===== src/rtl/multicycle_ctrl.sv =====
// Multicycle RV32I sequencing controller: a Moore FSM that drives datapath selects,
// write strobes and the unified memory handshake, and counts retired instructions.
module multicycle_ctrl (
    input  logic        clk,
    input  logic        rst_n,
    input  logic [6:0]  op,
    input  logic        branch_taken,
    input  logic        mem_ready,
    output logic        mem_req,
    output logic        mem_write,
    output logic        adr_src,
    output logic        ir_write,
    output logic        pc_write,
    output logic        reg_write,
    output logic [1:0]  result_src,
    output logic [1:0]  alu_src_a,
    output logic [1:0]  alu_src_b,
    output logic [1:0]  alu_op,
    output logic [2:0]  imm_src,
    output logic        illegal,
    output logic [31:0] instret
);

    localparam logic [6:0] OP_LOAD    = 7'b0000011;
    localparam logic [6:0] OP_STORE   = 7'b0100011;
    localparam logic [6:0] OP_OP      = 7'b0110011;
    localparam logic [6:0] OP_OPIMM   = 7'b0010011;
    localparam logic [6:0] OP_BRANCH  = 7'b1100011;
    localparam logic [6:0] OP_JAL     = 7'b1101111;
    localparam logic [6:0] OP_JALR    = 7'b1100111;
    localparam logic [6:0] OP_AUIPC   = 7'b0010111;
    localparam logic [6:0] OP_LUI     = 7'b0110111;
    localparam logic [6:0] OP_SYSTEM  = 7'b1110011;
    localparam logic [6:0] OP_MISCMEM = 7'b0001111;

    typedef enum logic [3:0] {
        S_FETCH    = 4'd0,
        S_DECODE   = 4'd1,
        S_MEMADR   = 4'd2,
        S_MEMREAD  = 4'd3,
        S_MEMWB    = 4'd4,
        S_MEMWRITE = 4'd5,
        S_EXEC_R   = 4'd6,
        S_EXEC_I   = 4'd7,
        S_ALUWB    = 4'd8,
        S_BRANCH   = 4'd9,
        S_JAL      = 4'd10,
        S_JALR_ADR = 4'd11,
        S_AUIPC    = 4'd12,
        S_LUI      = 4'd13,
        S_HALT     = 4'd14
    } state_t;

    state_t      state_q, state_d;
    logic [31:0] instret_q;
    logic        illegal_q;
    logic        retire_s;
    logic        mem_req_s, mem_write_s, ir_write_s, pc_write_s, reg_write_s;

    // Next-state, retire and per-state control decode
    always_comb begin
        state_d     = state_q;
        retire_s    = 1'b0;
        mem_req_s   = 1'b0;
        mem_write_s = 1'b0;
        ir_write_s  = 1'b0;
        pc_write_s  = 1'b0;
        reg_write_s = 1'b0;
        adr_src     = 1'b0;
        result_src  = 2'b00;
        alu_src_a   = 2'b00;
        alu_src_b   = 2'b00;
        alu_op      = 2'b00;
        case (state_q)
            S_FETCH: begin
                mem_req_s  = 1'b1;
                alu_src_b  = 2'b10;
                result_src = 2'b10;
                if (mem_ready) begin
                    ir_write_s = 1'b1;
                    pc_write_s = 1'b1;
                    state_d    = S_DECODE;
                end else begin
                    state_d = S_FETCH;
                end
            end
            S_DECODE: begin
                // OldPC + imm lands in ALUOut for branch/JAL targets
                alu_src_a = 2'b01;
                alu_src_b = 2'b01;
                case (op)
                    OP_LOAD, OP_STORE:     state_d = S_MEMADR;
                    OP_OP:                 state_d = S_EXEC_R;
                    OP_OPIMM:              state_d = S_EXEC_I;
                    OP_BRANCH:             state_d = S_BRANCH;
                    OP_JAL:                state_d = S_JAL;
                    OP_JALR:               state_d = S_JALR_ADR;
                    OP_AUIPC:              state_d = S_AUIPC;
                    OP_LUI:                state_d = S_LUI;
                    OP_SYSTEM, OP_MISCMEM: begin
                        state_d  = S_FETCH;
                        retire_s = 1'b1;
                    end
                    default:               state_d = S_HALT;
                endcase
            end
            S_MEMADR: begin
                alu_src_a = 2'b10;
                alu_src_b = 2'b01;
                if (op == OP_STORE) begin
                    state_d = S_MEMWRITE;
                end else begin
                    state_d = S_MEMREAD;
                end
            end
            S_MEMREAD: begin
                mem_req_s = 1'b1;
                adr_src   = 1'b1;
                if (mem_ready) begin
                    state_d = S_MEMWB;
                end else begin
                    state_d = S_MEMREAD;
                end
            end
            S_MEMWB: begin
                result_src  = 2'b01;
                reg_write_s = 1'b1;
                retire_s    = 1'b1;
                state_d     = S_FETCH;
            end
            S_MEMWRITE: begin
                mem_req_s   = 1'b1;
                mem_write_s = 1'b1;
                adr_src     = 1'b1;
                if (mem_ready) begin
                    retire_s = 1'b1;
                    state_d  = S_FETCH;
                end else begin
                    state_d = S_MEMWRITE;
                end
            end
            S_EXEC_R: begin
                alu_src_a = 2'b10;
                alu_op    = 2'b10;
                state_d   = S_ALUWB;
            end
            S_EXEC_I: begin
                alu_src_a = 2'b10;
                alu_src_b = 2'b01;
                alu_op    = 2'b10;
                state_d   = S_ALUWB;
            end
            S_ALUWB: begin
                reg_write_s = 1'b1;
                retire_s    = 1'b1;
                state_d     = S_FETCH;
            end
            S_BRANCH: begin
                alu_src_a  = 2'b10;
                alu_op     = 2'b01;
                pc_write_s = branch_taken;
                retire_s   = 1'b1;
                state_d    = S_FETCH;
            end
            S_JALR_ADR: begin
                alu_src_a = 2'b10;
                alu_src_b = 2'b01;
                state_d   = S_JAL;
            end
            S_JAL: begin
                // PC takes the target from ALUOut while the ALU forms OldPC + 4 for rd
                alu_src_a  = 2'b01;
                alu_src_b  = 2'b10;
                pc_write_s = 1'b1;
                state_d    = S_ALUWB;
            end
            S_AUIPC: begin
                alu_src_a = 2'b01;
                alu_src_b = 2'b01;
                state_d   = S_ALUWB;
            end
            S_LUI: begin
                alu_src_a = 2'b11;
                alu_src_b = 2'b01;
                state_d   = S_ALUWB;
            end
            S_HALT: begin
                state_d = S_HALT;
            end
            default: begin
                state_d = S_FETCH;
            end
        endcase
    end

    // Immediate format follows the opcode regardless of state
    always_comb begin
        case (op)
            OP_LOAD, OP_OPIMM, OP_JALR: imm_src = 3'b000;
            OP_STORE:                   imm_src = 3'b001;
            OP_BRANCH:                  imm_src = 3'b010;
            OP_JAL:                     imm_src = 3'b011;
            OP_AUIPC, OP_LUI:           imm_src = 3'b100;
            default:                    imm_src = 3'b000;
        endcase
    end

    assign mem_req   = mem_req_s   & rst_n;
    assign mem_write = mem_write_s & rst_n;
    assign ir_write  = ir_write_s  & rst_n;
    assign pc_write  = pc_write_s  & rst_n;
    assign reg_write = reg_write_s & rst_n;
    assign illegal   = illegal_q;
    assign instret   = instret_q;

    // State, retire counter and sticky illegal flag
    always_ff @(posedge clk) begin
        if (!rst_n) begin
            state_q   <= S_FETCH;
            instret_q <= 32'd0;
            illegal_q <= 1'b0;
        end else begin
            state_q <= state_d;
            if (retire_s) begin
                instret_q <= instret_q + 32'd1;
            end
            if (state_d == S_HALT) begin
                illegal_q <= 1'b1;
            end
        end
    end

endmodule


===== config.mk =====
export PLATFORM = ihp-sg13g2
export DESIGN_NAME = multicycle_ctrl
export DESIGN_NICKNAME = d
export VERILOG_FILES = /design/src/rtl/multicycle_ctrl.sv
export SDC_FILE = /design/constraint.sdc
export NUM_CORES = 1
export LEC_CHECK = 0
export ABC_CLOCK_PERIOD_IN_PS = 4440
export BUFFER_PORTS_ARGS = -buffer_cell sg13g2_buf_2
export CAP_MARGIN = 20
export CORE_ASPECT_RATIO = 2
export CORE_MARGIN = 20
export CORE_UTILIZATION = 60
export CTS_CLUSTER_DIAMETER = 50
export DETAILED_ROUTE_END_ITERATION = 12
export PLACE_DENSITY_LB_ADDON = 0.15
export REMOVE_ABC_BUFFERS = 1
export SKIP_LAST_GASP = 1
export SYNTH_ARGS = -nofsm -noshare
export SYNTH_HDL_FRONTEND = slang
export SYNTH_SLANG_ARGS = --single-unit

===== constraint.sdc =====
create_clock -name clk -period 4.44 [get_ports clk]
set_input_delay 0.888 -clock clk [delete_from_list [all_inputs] [get_ports clk]]
set_output_delay 0.888 -clock clk [all_outputs]
set_load 0.1 [all_outputs]

# Word level (Yosys, flattened, before mapping)
# Cells that the tools add are included.
# Widths: inputs -> output; s select.
[totals]
ff_bits = 37
elab_cells = 69
[classes]
bitwise_logic = 5
n_mux = 20
reduce_logical = 14
add_sub_neg = 1
n_eq_ne = 26
[ops]
columns = ["op", "count"]
rows = [
  ["$pmux 4 s9", 1],
  ["$add 32x1->32 const B", 1],
  ["$eq 4x4->1 const B", 8],
  ["$pmux 4 s8", 1],
  ["$eq 7x7->1 const B", 4],
  ["$eq 7x6->1 const B", 3],
  ["$eq 4x3->1 const B", 4],
  ["$eq 7x5->1 const B", 2],
  ["$reduce_or 2->1", 7],
  ["$pmux 2 s2", 3],
  ["$pmux 3 s4", 1],
  ["$reduce_or 5->1", 2],
  ["$mux 3", 3],
  ["$reduce_or 3->1", 3],
  ["$eq 4x2->1 const B", 2],
  ["$mux 1", 8],
  ["$eq 7x2->1 const B", 1],
  ["$eq 7x4->1 const B", 1],
  ["$pmux 1 s3", 2],
  ["$pmux 2 s3", 1],
  ["$reduce_or 6->1", 1],
  ["$and 1x1->1", 5],
  ["$eq 4x1->1 const B", 1],
  ["$logic_not 4->1", 1],
]

# Longest topological paths before layout
# Gate-level depths: netlist of the first run.
[depth]
ltp_word = 5
mapped_depth = 9

# Worst setup path before layout of the first run
# OpenSTA, ideal clock, no wires.
[synth_timing]
kind = "input-to-output"
start = "input op[6]"
end = "output imm_src[2]"
path_buffers = 1
setup_slack_ns = 1.243
arrival_ns = 2.309
t_required_ns = 3.552
stages = 2
cell_sequence = "buf_1 > nor4_1"
[synth_via]
elab_chain_cells = 3
elab_cells_between_ends = 7
cone_classes = "eq/ne (5); mux (1); reduce/logical (1)"
[synth_rtl]
columns = ["item", "line_no", "source"]
rows = [
  ["from (decl)", "6", "input logic [6:0] op,"],
  ["$eq 7x5->1 / $eq 7x6->1 (equally long branches)", "198", "case (op)"],
  ["$reduce_or 2->1", "198", ""],
  ["$pmux 3 s4 *", "198", ""],
  ["to (decl)", "19", "output logic [2:0] imm_src,"],
]
# Mark *: on every way between the ends. The rest lies on a longest branch, timed or not.

# Final worst setup path of the first run
[layout_timing]
start = "input rst_n"
end = "output mem_write"
[layout_via]
elab_chain_cells = 1
[layout_rtl]
columns = ["item", "line_no", "source"]
rows = [
  ["from (decl)", "5", "input logic rst_n,"],
  ["$and 1x1->1", "209", "assign mem_write = mem_write_s & rst_n;"],
  ["to (decl)", "10", "output logic mem_write,"],
]
# Every way passes these cells.

==> metrics.cfg, run 1 <==
[placement]
io_buffers=60
pre_cts_ws_ps=1980
gp_congestion=0.534
dp_hpwl_um=8160

[critical_path]
cpPeakStageDelay_ps=250
path_buf_inv=4
path_max_fanout=7
slowest_stage=buf_2
cp_cell_sequence=buf_2, inv_1, buf_1, nor3_1, buf_2
start_kind=input port
crit_top_cell=buf_2
required_ps=3550
cpLargestDelayFamily=buffers and inverters
rrSetupSlack_ps=2320
worst-setup-path-type=input port to primary output
endpoint_kind=primary output
arrival_ps=1580

[synth]
synth_comb_area_leader=simple AND/OR/NAND/NOR gates
syn_area_sq_um=4630
synth_compound_area_share_pct=13.6
synth_seq_cells=37
synthFlopType=dfrbpq_1
post_synth.cell_area_avg_sq_um=14.3
netlist_instances=323
synthDistinctLibCells=36
synthMuxAreaShare_pct=3.92
yosys.area_share.simple_pct=35.2
yosysWarnings=1
synthXorXnorAreaFrac_pct=3.45
ys_seq_area_share_pct=39.1

[timing]
rsz0062_at_grt=false
worst_slew_pin_slew_ps=376
fin_crit_sh_pct=55.5
clock-skew-final_ps=2.18
slew_headroom_pct=85.0
drv_fanout=0
hold_viol=0
setup_viol=0
finalCriticalPeriod_ps=2460
fin_ws_ps=1980
drv_slew=0
setup_tns_ps=0
max_freq_mhz=406

[grt]
antenna_found_initial=0
grt_first_pass_wirelength_um=15600
grt_pass1_vias=2382
grt_usage_pct=8.49
grt_max_degree=9
overflow=0

[final_layout]
diodes=0
most-common-layout-cells=buf_2 (60), dfrbpq_1 (37), tiehi (37), o21ai_1 (32), nor2_1 (29)
nets=443
final_common_cell=buf_2
area_growth_pct=20.3
fillers=405
drive_gt1_share_pct=18.0

[floorplan]
die_h_um=164
tap_cells=0
io_pins=61
num_rows=32
core_sq_um=7490
start_util_pct=61.8
dieWidth_um=102
dieArea_sq_um=16800

[clocking]
cts_sinks=37
cts_tree=done
h-tree-depth=3
ctsLongestPathBuffers=2
clkLatencyLatePin_ps=220
clkTransAtPathRegs_ps=40
hold_buffers=0
cts_resized=0
postCtsSetupBuffers=0
root_buffer=buf_4
numCtsBuffers=9

[routing]
drtIter0Drc=151
wire_per_inst_um=23.0
drtAntennaViolNets=0
drc_errors=0
drtPass1Iterations=4
via_count=2656
wirelength_um=9970
viasPerCell=6.13

[power]
p_leak_uw=0.136
power.density_nw_per_um2=139
ir_drop_v=0.00131

[flow_run]
max-cap-violations=0

[status]
status=finished clean

[worst_hold_path]
hold_class=flop to flop

==> state kept, by name, indices dropped and copies added, names as in the netlist <==
name     flops
illegal      1
instret     32
state_q      4
==> metrics by stage <==
step	hold slack, ps	instance area (sq um)	total power, uW	utilization (%)	instances
2_1_floorplan	508	4740	587	-	341
3_3_place_gp	280	5430	627	72.4	421
3_5_place_dp	294	5430	628	72.4	421
4_1_cts	306	5570	779	74.4	433
5_1_grt	336	5570	804	74.4	433
6_report	305	5570	777	74.4	433
==> final timing paths <==
check | from | to | depth (start not counted)
hold / removal | illegal$_SDFFE_PN0P_ | illegal$_SDFFE_PN0P_ | 2
hold reg to reg | illegal$_SDFFE_PN0P_ | illegal$_SDFFE_PN0P_ | 2
setup / recovery | rst_n | mem_write | 5
setup reg to reg | state_q[2]$_SDFF_PN0_ | instret[6]$_SDFFE_PN0P_ | 11
==> layer usage <==
metal / routed length, um / track usage [%]
Metal5: 0 / 0
Metal4: 686 / 0.390
Metal3: 3350 / 9.49
Metal2: 5930 / 26.9
==> where the power goes <==
part,switching [uW],total (uW),internal [uW]
Clock,76.6,153,76.2
Sequential,4.52,462,457
Combinational,121,162,41.0
==> worst reg2reg max path, stage by stage (launching register included) <==
cell and delay, ps:
dfrbpq_1 190, buf_1 160, buf_1 170, buf_1 170, nand2b_1 170, o21ai_1 220
and3_1 260, nor2_1 100, buf_1 150, buf_1 150, or3_1 160, a21oi_1 80
==> area by class of cell <==
class	instances	area (sq um)	share of cell area [%]
multi-input cells	257	2600	46.7
flip-flops and latches	37	1810	32.5
repair buffers	80	689	12.4
tie cells	37	269	4.82
clock buffers	9	131	2.34
inverters	10	54.4	0.977
clock inverters	3	16.3	0.293
==> cell families (layout without fill, tap and decap cells) <==
group                     after synthesis  count (layout)
and+or+nand+nor                       171             171
buffers and inverters                  28             102
DFF                                    37              37
other                                   1              37
xor gates and xnor gates               11              11
muxes                                  10              10
AOI/OAI and AO/OA                      65              65
==> synth_stat cells, types with 2 or more instances <==
cell type,instances,share of area [%]
nor2_2,4,0.94
a21oi_1,22,4.3
mux2_1,10,3.9
nand2_1,22,3.4
nand2b_1,9,1.8
nand3b_1,2,0.55
a21o_1,6,1.6
dfrbpq_1,37,39
or3_1,9,2.5
nand4_1,12,2.8
buf_2,2,0.39
nor2_1,29,4.5
or2_1,2,0.39
o21ai_1,32,6.3
xnor2_1,8,2.5
nor2b_1,8,1.6
and3_1,3,0.82
and2_1,18,3.5
or4_1,5,1.6
a22oi_1,3,0.70
buf_1,14,2.2
nor4_1,2,0.47
and4_1,6,1.9
inv_1,10,1.2
nand3_1,20,3.9
nor3_1,16,3.1
xor2_1,3,0.94
No activity file was read; power rests on OpenSTA's default activity.
==> inputs of run 2 (changes only) <==
- ABC_CLOCK_PERIOD_IN_PS: 4440 -> 2200
- CORE_UTILIZATION: 60 -> 51
- clock period: 4.44 -> 2.2 ns (I/O delays scaled with it)
==> run 2 against run 1 <==
  * Global-route usage is 0.96 points lower
  * Routed wire length is 1.7% lower
  * Critical path depth is 2 higher
  * Clock skew is 4.1 ps higher
  * Sequential cell count stayed put
  * Register-to-register slack worse by 1800 ps
  * First-iteration DRC count is 11% lower
  * Hold slack worse by 11 ps
  * Critical path type is now flop to primary output
  * Via count is 3.9% lower
==> metrics.cfg, run 2 (same netlist as run 1, synthesis figures left out) <==
[routing]
wire_per_inst_um=22.7
drtIter0Drc=134
drtPass1Iterations=4
drtAntennaViolNets=0
wirelength_um=9810
viasPerCell=5.91
via_count=2553
drc_errors=0

[placement]
io_buffers=60
dp_hpwl_um=8080
dp.cells=420
gp_congestion=0.523
pre_cts_ws_ps=359

[timing]
finalCriticalPeriod_ps=1850
max_freq_mhz=541
worst_slew_pin_slew_ps=421
setup_viol=0
hold_slack_ps=294
slew_headroom_pct=83.2
hold_viol=0
drv_fanout=0
setup_tns_ps=0
fin_crit_sh_pct=84.0
fin_ws_ps=351
rsz0062_at_grt=false
clock-skew-final_ps=6.28
drv_slew=0

[floorplan]
tap_cells=0
die_h_um=175
dieWidth_um=107
start_util_pct=53.6
io_pins=61
core_sq_um=8640
dieArea_sq_um=18800
num_rows=34

[final_layout]
area_growth_pct=20.3
instances_no_fill=432
most-common-layout-cells=buf_2 (63), dfrbpq_1 (37), tiehi (37), o21ai_1 (32), nor2_1 (29)
seqCellArea_sq_um=1810
largest_register_ffs=32
drive_gt1_share_pct=18.8
multi_input_area_sq_um=2600
final_common_cell=buf_2
diodes=0
fillers=484
nets=442

[critical_path]
slowest_stage=dfrbpq_1
arrival_ps=1410
cp_cell_sequence=buf_1, buf_1, buf_1, nand2b_1, a21oi_1, a21o_1, buf_2
endpoint_kind=primary output
required_ps=1760
crit_top_cell=buf_1
start_kind=flop
path_max_fanout=8
cpPeakStageDelay_ps=260
worst-setup-path-type=flop to primary output

[status]
status=finished clean

[worst_hold_path]
hold_class=flop to flop

[grt]
grt_max_degree=9
antenna_found_initial=0
grt_pass1_vias=2342
overflow=0
grt_usage_pct=7.53
grt_first_pass_wirelength_um=15300

[clocking]
hold_buffers=0
cts_tree=done
clkLatencyLatePin_ps=220
cts_sinks=37
clkTransAtPathRegs_ps=40
postCtsSetupBuffers=0
cts_resized=0
numCtsBuffers=9
h-tree-depth=3
ctsLongestPathBuffers=2
root_buffer=buf_4

[power]
power.density_nw_per_um2=280
p_leak_uw=0.209
ir_drop_v=0.00340

[flow_run]
max-cap-violations=0

==> run 2: cell count changes in the layout (fill, tap and decap cells not counted) <==
cell | before | now
buf_1 | 20 | 16
buf_2 | 60 | 63
==> run 2: path summary, 6_finish.rpt <==
kind | slack [ps] | from | end | cells past startpoint
setup / recovery | 350 | state_q[3]$_SDFF_PN0_ | alu_src_a[0] | 7
hold / removal | 290 | illegal$_SDFFE_PN0P_ | illegal$_SDFFE_PN0P_ | 2
setup reg to reg | 520 | instret[4]$_SDFFE_PN0P_ | instret[26]$_SDFFE_PN0P_ | 6
hold reg to reg | 290 | illegal$_SDFFE_PN0P_ | illegal$_SDFFE_PN0P_ | 2
==> run 2: stage by stage <==
stage / instance area (sq um) / util [%] / power (uW)
floorplan: 4740 / - / 1190
global placement: 5420 / 62.8 / 1270
detailed placement: 5420 / 62.8 / 1270
CTS: 5570 / 64.5 / 1570
global route: 5570 / 64.5 / 1620
finish: 5570 / 64.5 / 1560
==> run 2: power breakdown <==
part           switching (uW)  internal [uW]
Combinational             240           83.1
Clock                     150            154
Sequential               9.40            923
Total                     400           1160
==> run 2: cell type report <==
class	instances	area share [%]
repair buffers	79	12.3
flip-flops and latches	37	32.5
tie cells	37	4.82
multi-input cells	257	46.7
clock inverters	3	0.293
clock buffers	9	2.35
inverters	10	0.977
==> run 2: worst max-delay path: cells and delay by family (launching register included) <==
family / cells / cell delay [ps]
DFF: 1 / 260
and+or+nand+nor: 1 / 110
buffers and inverters: 4 / 650
AOI/OAI and AO/OA: 2 / 180
==> run 2: layer usage <==
| metal | global-route usage [%] | share of wire (%) | vias to the layer above | routed length (um) |
|---|---|---|---|---|
| Metal5 | 0 | 0 | - | 0 |
| Metal4 | 0.698 | 6.8 | 0 | 670 |
| Metal3 | 9.08 | 35 | 89 | 3400 |
| Metal2 | 21.6 | 59 | 1118 | 5740 |
| Metal1 | - | - | 1346 | - |
==> inputs of run 3 (changes only) <==
- ABC_CLOCK_PERIOD_IN_PS: 2200 -> 1700
- clock period: 2.2 -> 1.7 ns (I/O delays scaled with it)
==> run 3 against run 2 <==
  * Sequential share of layout area decreased by 1.2 points
  * Die area unchanged
  * Largest power group unchanged
  * Largest cell class unchanged
  * Clock-buffer cell count unchanged
  * Highest routed layer unchanged
  * Power grew 33%
  * Routed wire length increased by 3.8%
  * Worst setup slack worse by 280 ps
  * Global-route usage up 0.13 points
  * Cell count up 2.8%
  * Sequential power increased by 30%
  * Non-clock buffer count is 12 higher
==> metrics.cfg, run 3 (same netlist as run 1, synthesis figures left out) <==
[flow_run]
max-cap-violations=0

[power]
power.density_nw_per_um2=357
ir_drop_v=0.00471
p_leak_uw=0.198

[timing]
slew_headroom_pct=89.3
drv_slew=0
max_freq_mhz=613
setup_tns_ps=0
setup_viol=0
worst_slew_pin_slew_ps=268
hold_viol=0
finalCriticalPeriod_ps=1630
fin_crit_sh_pct=96.0
drv_fanout=0
clock-skew-final_ps=4.46
fin_ws_ps=68.7

[routing]
via_count=2595
wirelength_um=10200
drtIter0Drc=138
viasPerCell=5.84
drc_errors=0
wire_per_inst_um=22.9
drtPass1Iterations=4
drtAntennaViolNets=0

[critical_path]
reg2reg_from=instret[5]$_SDFFE_PN0P_
required_ps=1360
path_max_fanout=7
arrival_ps=1290
slowest_stage=dfrbpq_1
cp_cell_sequence=buf_1, buf_1, nand2b_1, nand2_1, o21ai_1, buf_4
rrSetupSlack_ps=190
worst-setup-path-type=flop to primary output
crit_top_cell=buf_1
startpoint=state_q[2]$_SDFF_PN0_
start_kind=flop
cpPeakStageDelay_ps=280
endpoint_kind=primary output

[placement]
pre_cts_ws_ps=100
dp_hpwl_um=8250
gp_congestion=0.515
io_buffers=60

[worst_hold_path]
worstHoldStart=illegal$_SDFFE_PN0P_
hold_class=flop to flop

[clocking]
clkTransAtPathRegs_ps=40
numCtsBuffers=9
h-tree-depth=3
cts_tree=done
clkLatencyLatePin_ps=220
cts_resized=0
postCtsSetupBuffers=0
cts_sinks=37
ctsLongestPathBuffers=2
hold_buffers=0
root_buffer=buf_4

[final_layout]
fillers=485
area_growth_pct=25.0
final_common_cell=buf_2
drive_gt1_share_pct=18.2
largest_register_ffs=32
diodes=0
nets=454
most-common-layout-cells=buf_2 (56), tiehi (37), dfrbpq_1 (36), o21ai_1 (32), buf_1 (30)

[grt]
grt_pass1_vias=2331
grt_usage_pct=7.66
grt_max_degree=9
grt_first_pass_wirelength_um=15500
overflow=0
antenna_found_initial=0

[floorplan]
num_rows=34
io_pins=61
tap_cells=0
dieWidth_um=107
core_sq_um=8640
start_util_pct=53.6
die_h_um=175
dieArea_sq_um=18800

[status]
status=finished clean

-- run 3: changes by cell type in the layout (fill, tap and decap cells not counted), sizes merged --
cell,before,now
buf,88,100
-- run 3: metal layers --
metal / wire (um) / global-route usage, % / vias to the layer above
Metal5: 0 / 0 / -
Metal4: 405 / 0.274 / 0
Metal3: 3490 / 8.72 / 66
Metal2: 6290 / 23.1 / 1153
Metal1: - / - / 1376
-- run 3: where the power goes --
| part | internal (uW) | switching [uW] | total, uW |
|---|---|---|---|
| Clock | 199 | 200 | 399 |
| Sequential | 1200 | 16.0 | 1210 |
| Combinational | 143 | 316 | 459 |
-- run 3: final timing paths --
check                             endpoint  cells after the start
setup / recovery              alu_src_a[1]                      6
setup reg to reg  instret[31]$_SDFFE_PN0P_                      7
hold reg to reg       illegal$_SDFFE_PN0P_                      2
hold / removal        illegal$_SDFFE_PN0P_                      2
-- run 3: critical path, delay by kind of cell (launching register included) --
family / cells / cell delay (ps)
DFF: 1 / 280
AOI/OAI and AO/OA: 1 / 120
buffers and inverters: 3 / 510
and+or+nand+nor: 2 / 160
-- run 3: per-stage QoR --
stage,utilization [%],area [sq um],hold slack [ps],instances,power [uW]
CTS,66.9,5780,291,444,2080
global route,67.1,5790,312,444,2150
detailed placement,65.2,5630,279,432,1680
floorplan,-,4740,427,341,1530
global placement,65.2,5630,283,432,1680
finish,67.1,5790,291,444,2070
-- run 3: final cells by class --
class | instances | area, sq um | area share, %
flip-flops and latches | 37 | 1810 | 31.3
tie cells | 37 | 269 | 4.64
multi-input cells | 257 | 2610 | 45.0
inverters | 10 | 54.4 | 0.940
clock inverters | 3 | 16.3 | 0.282
clock buffers | 9 | 131 | 2.26
repair buffers | 91 | 900 | 15.5
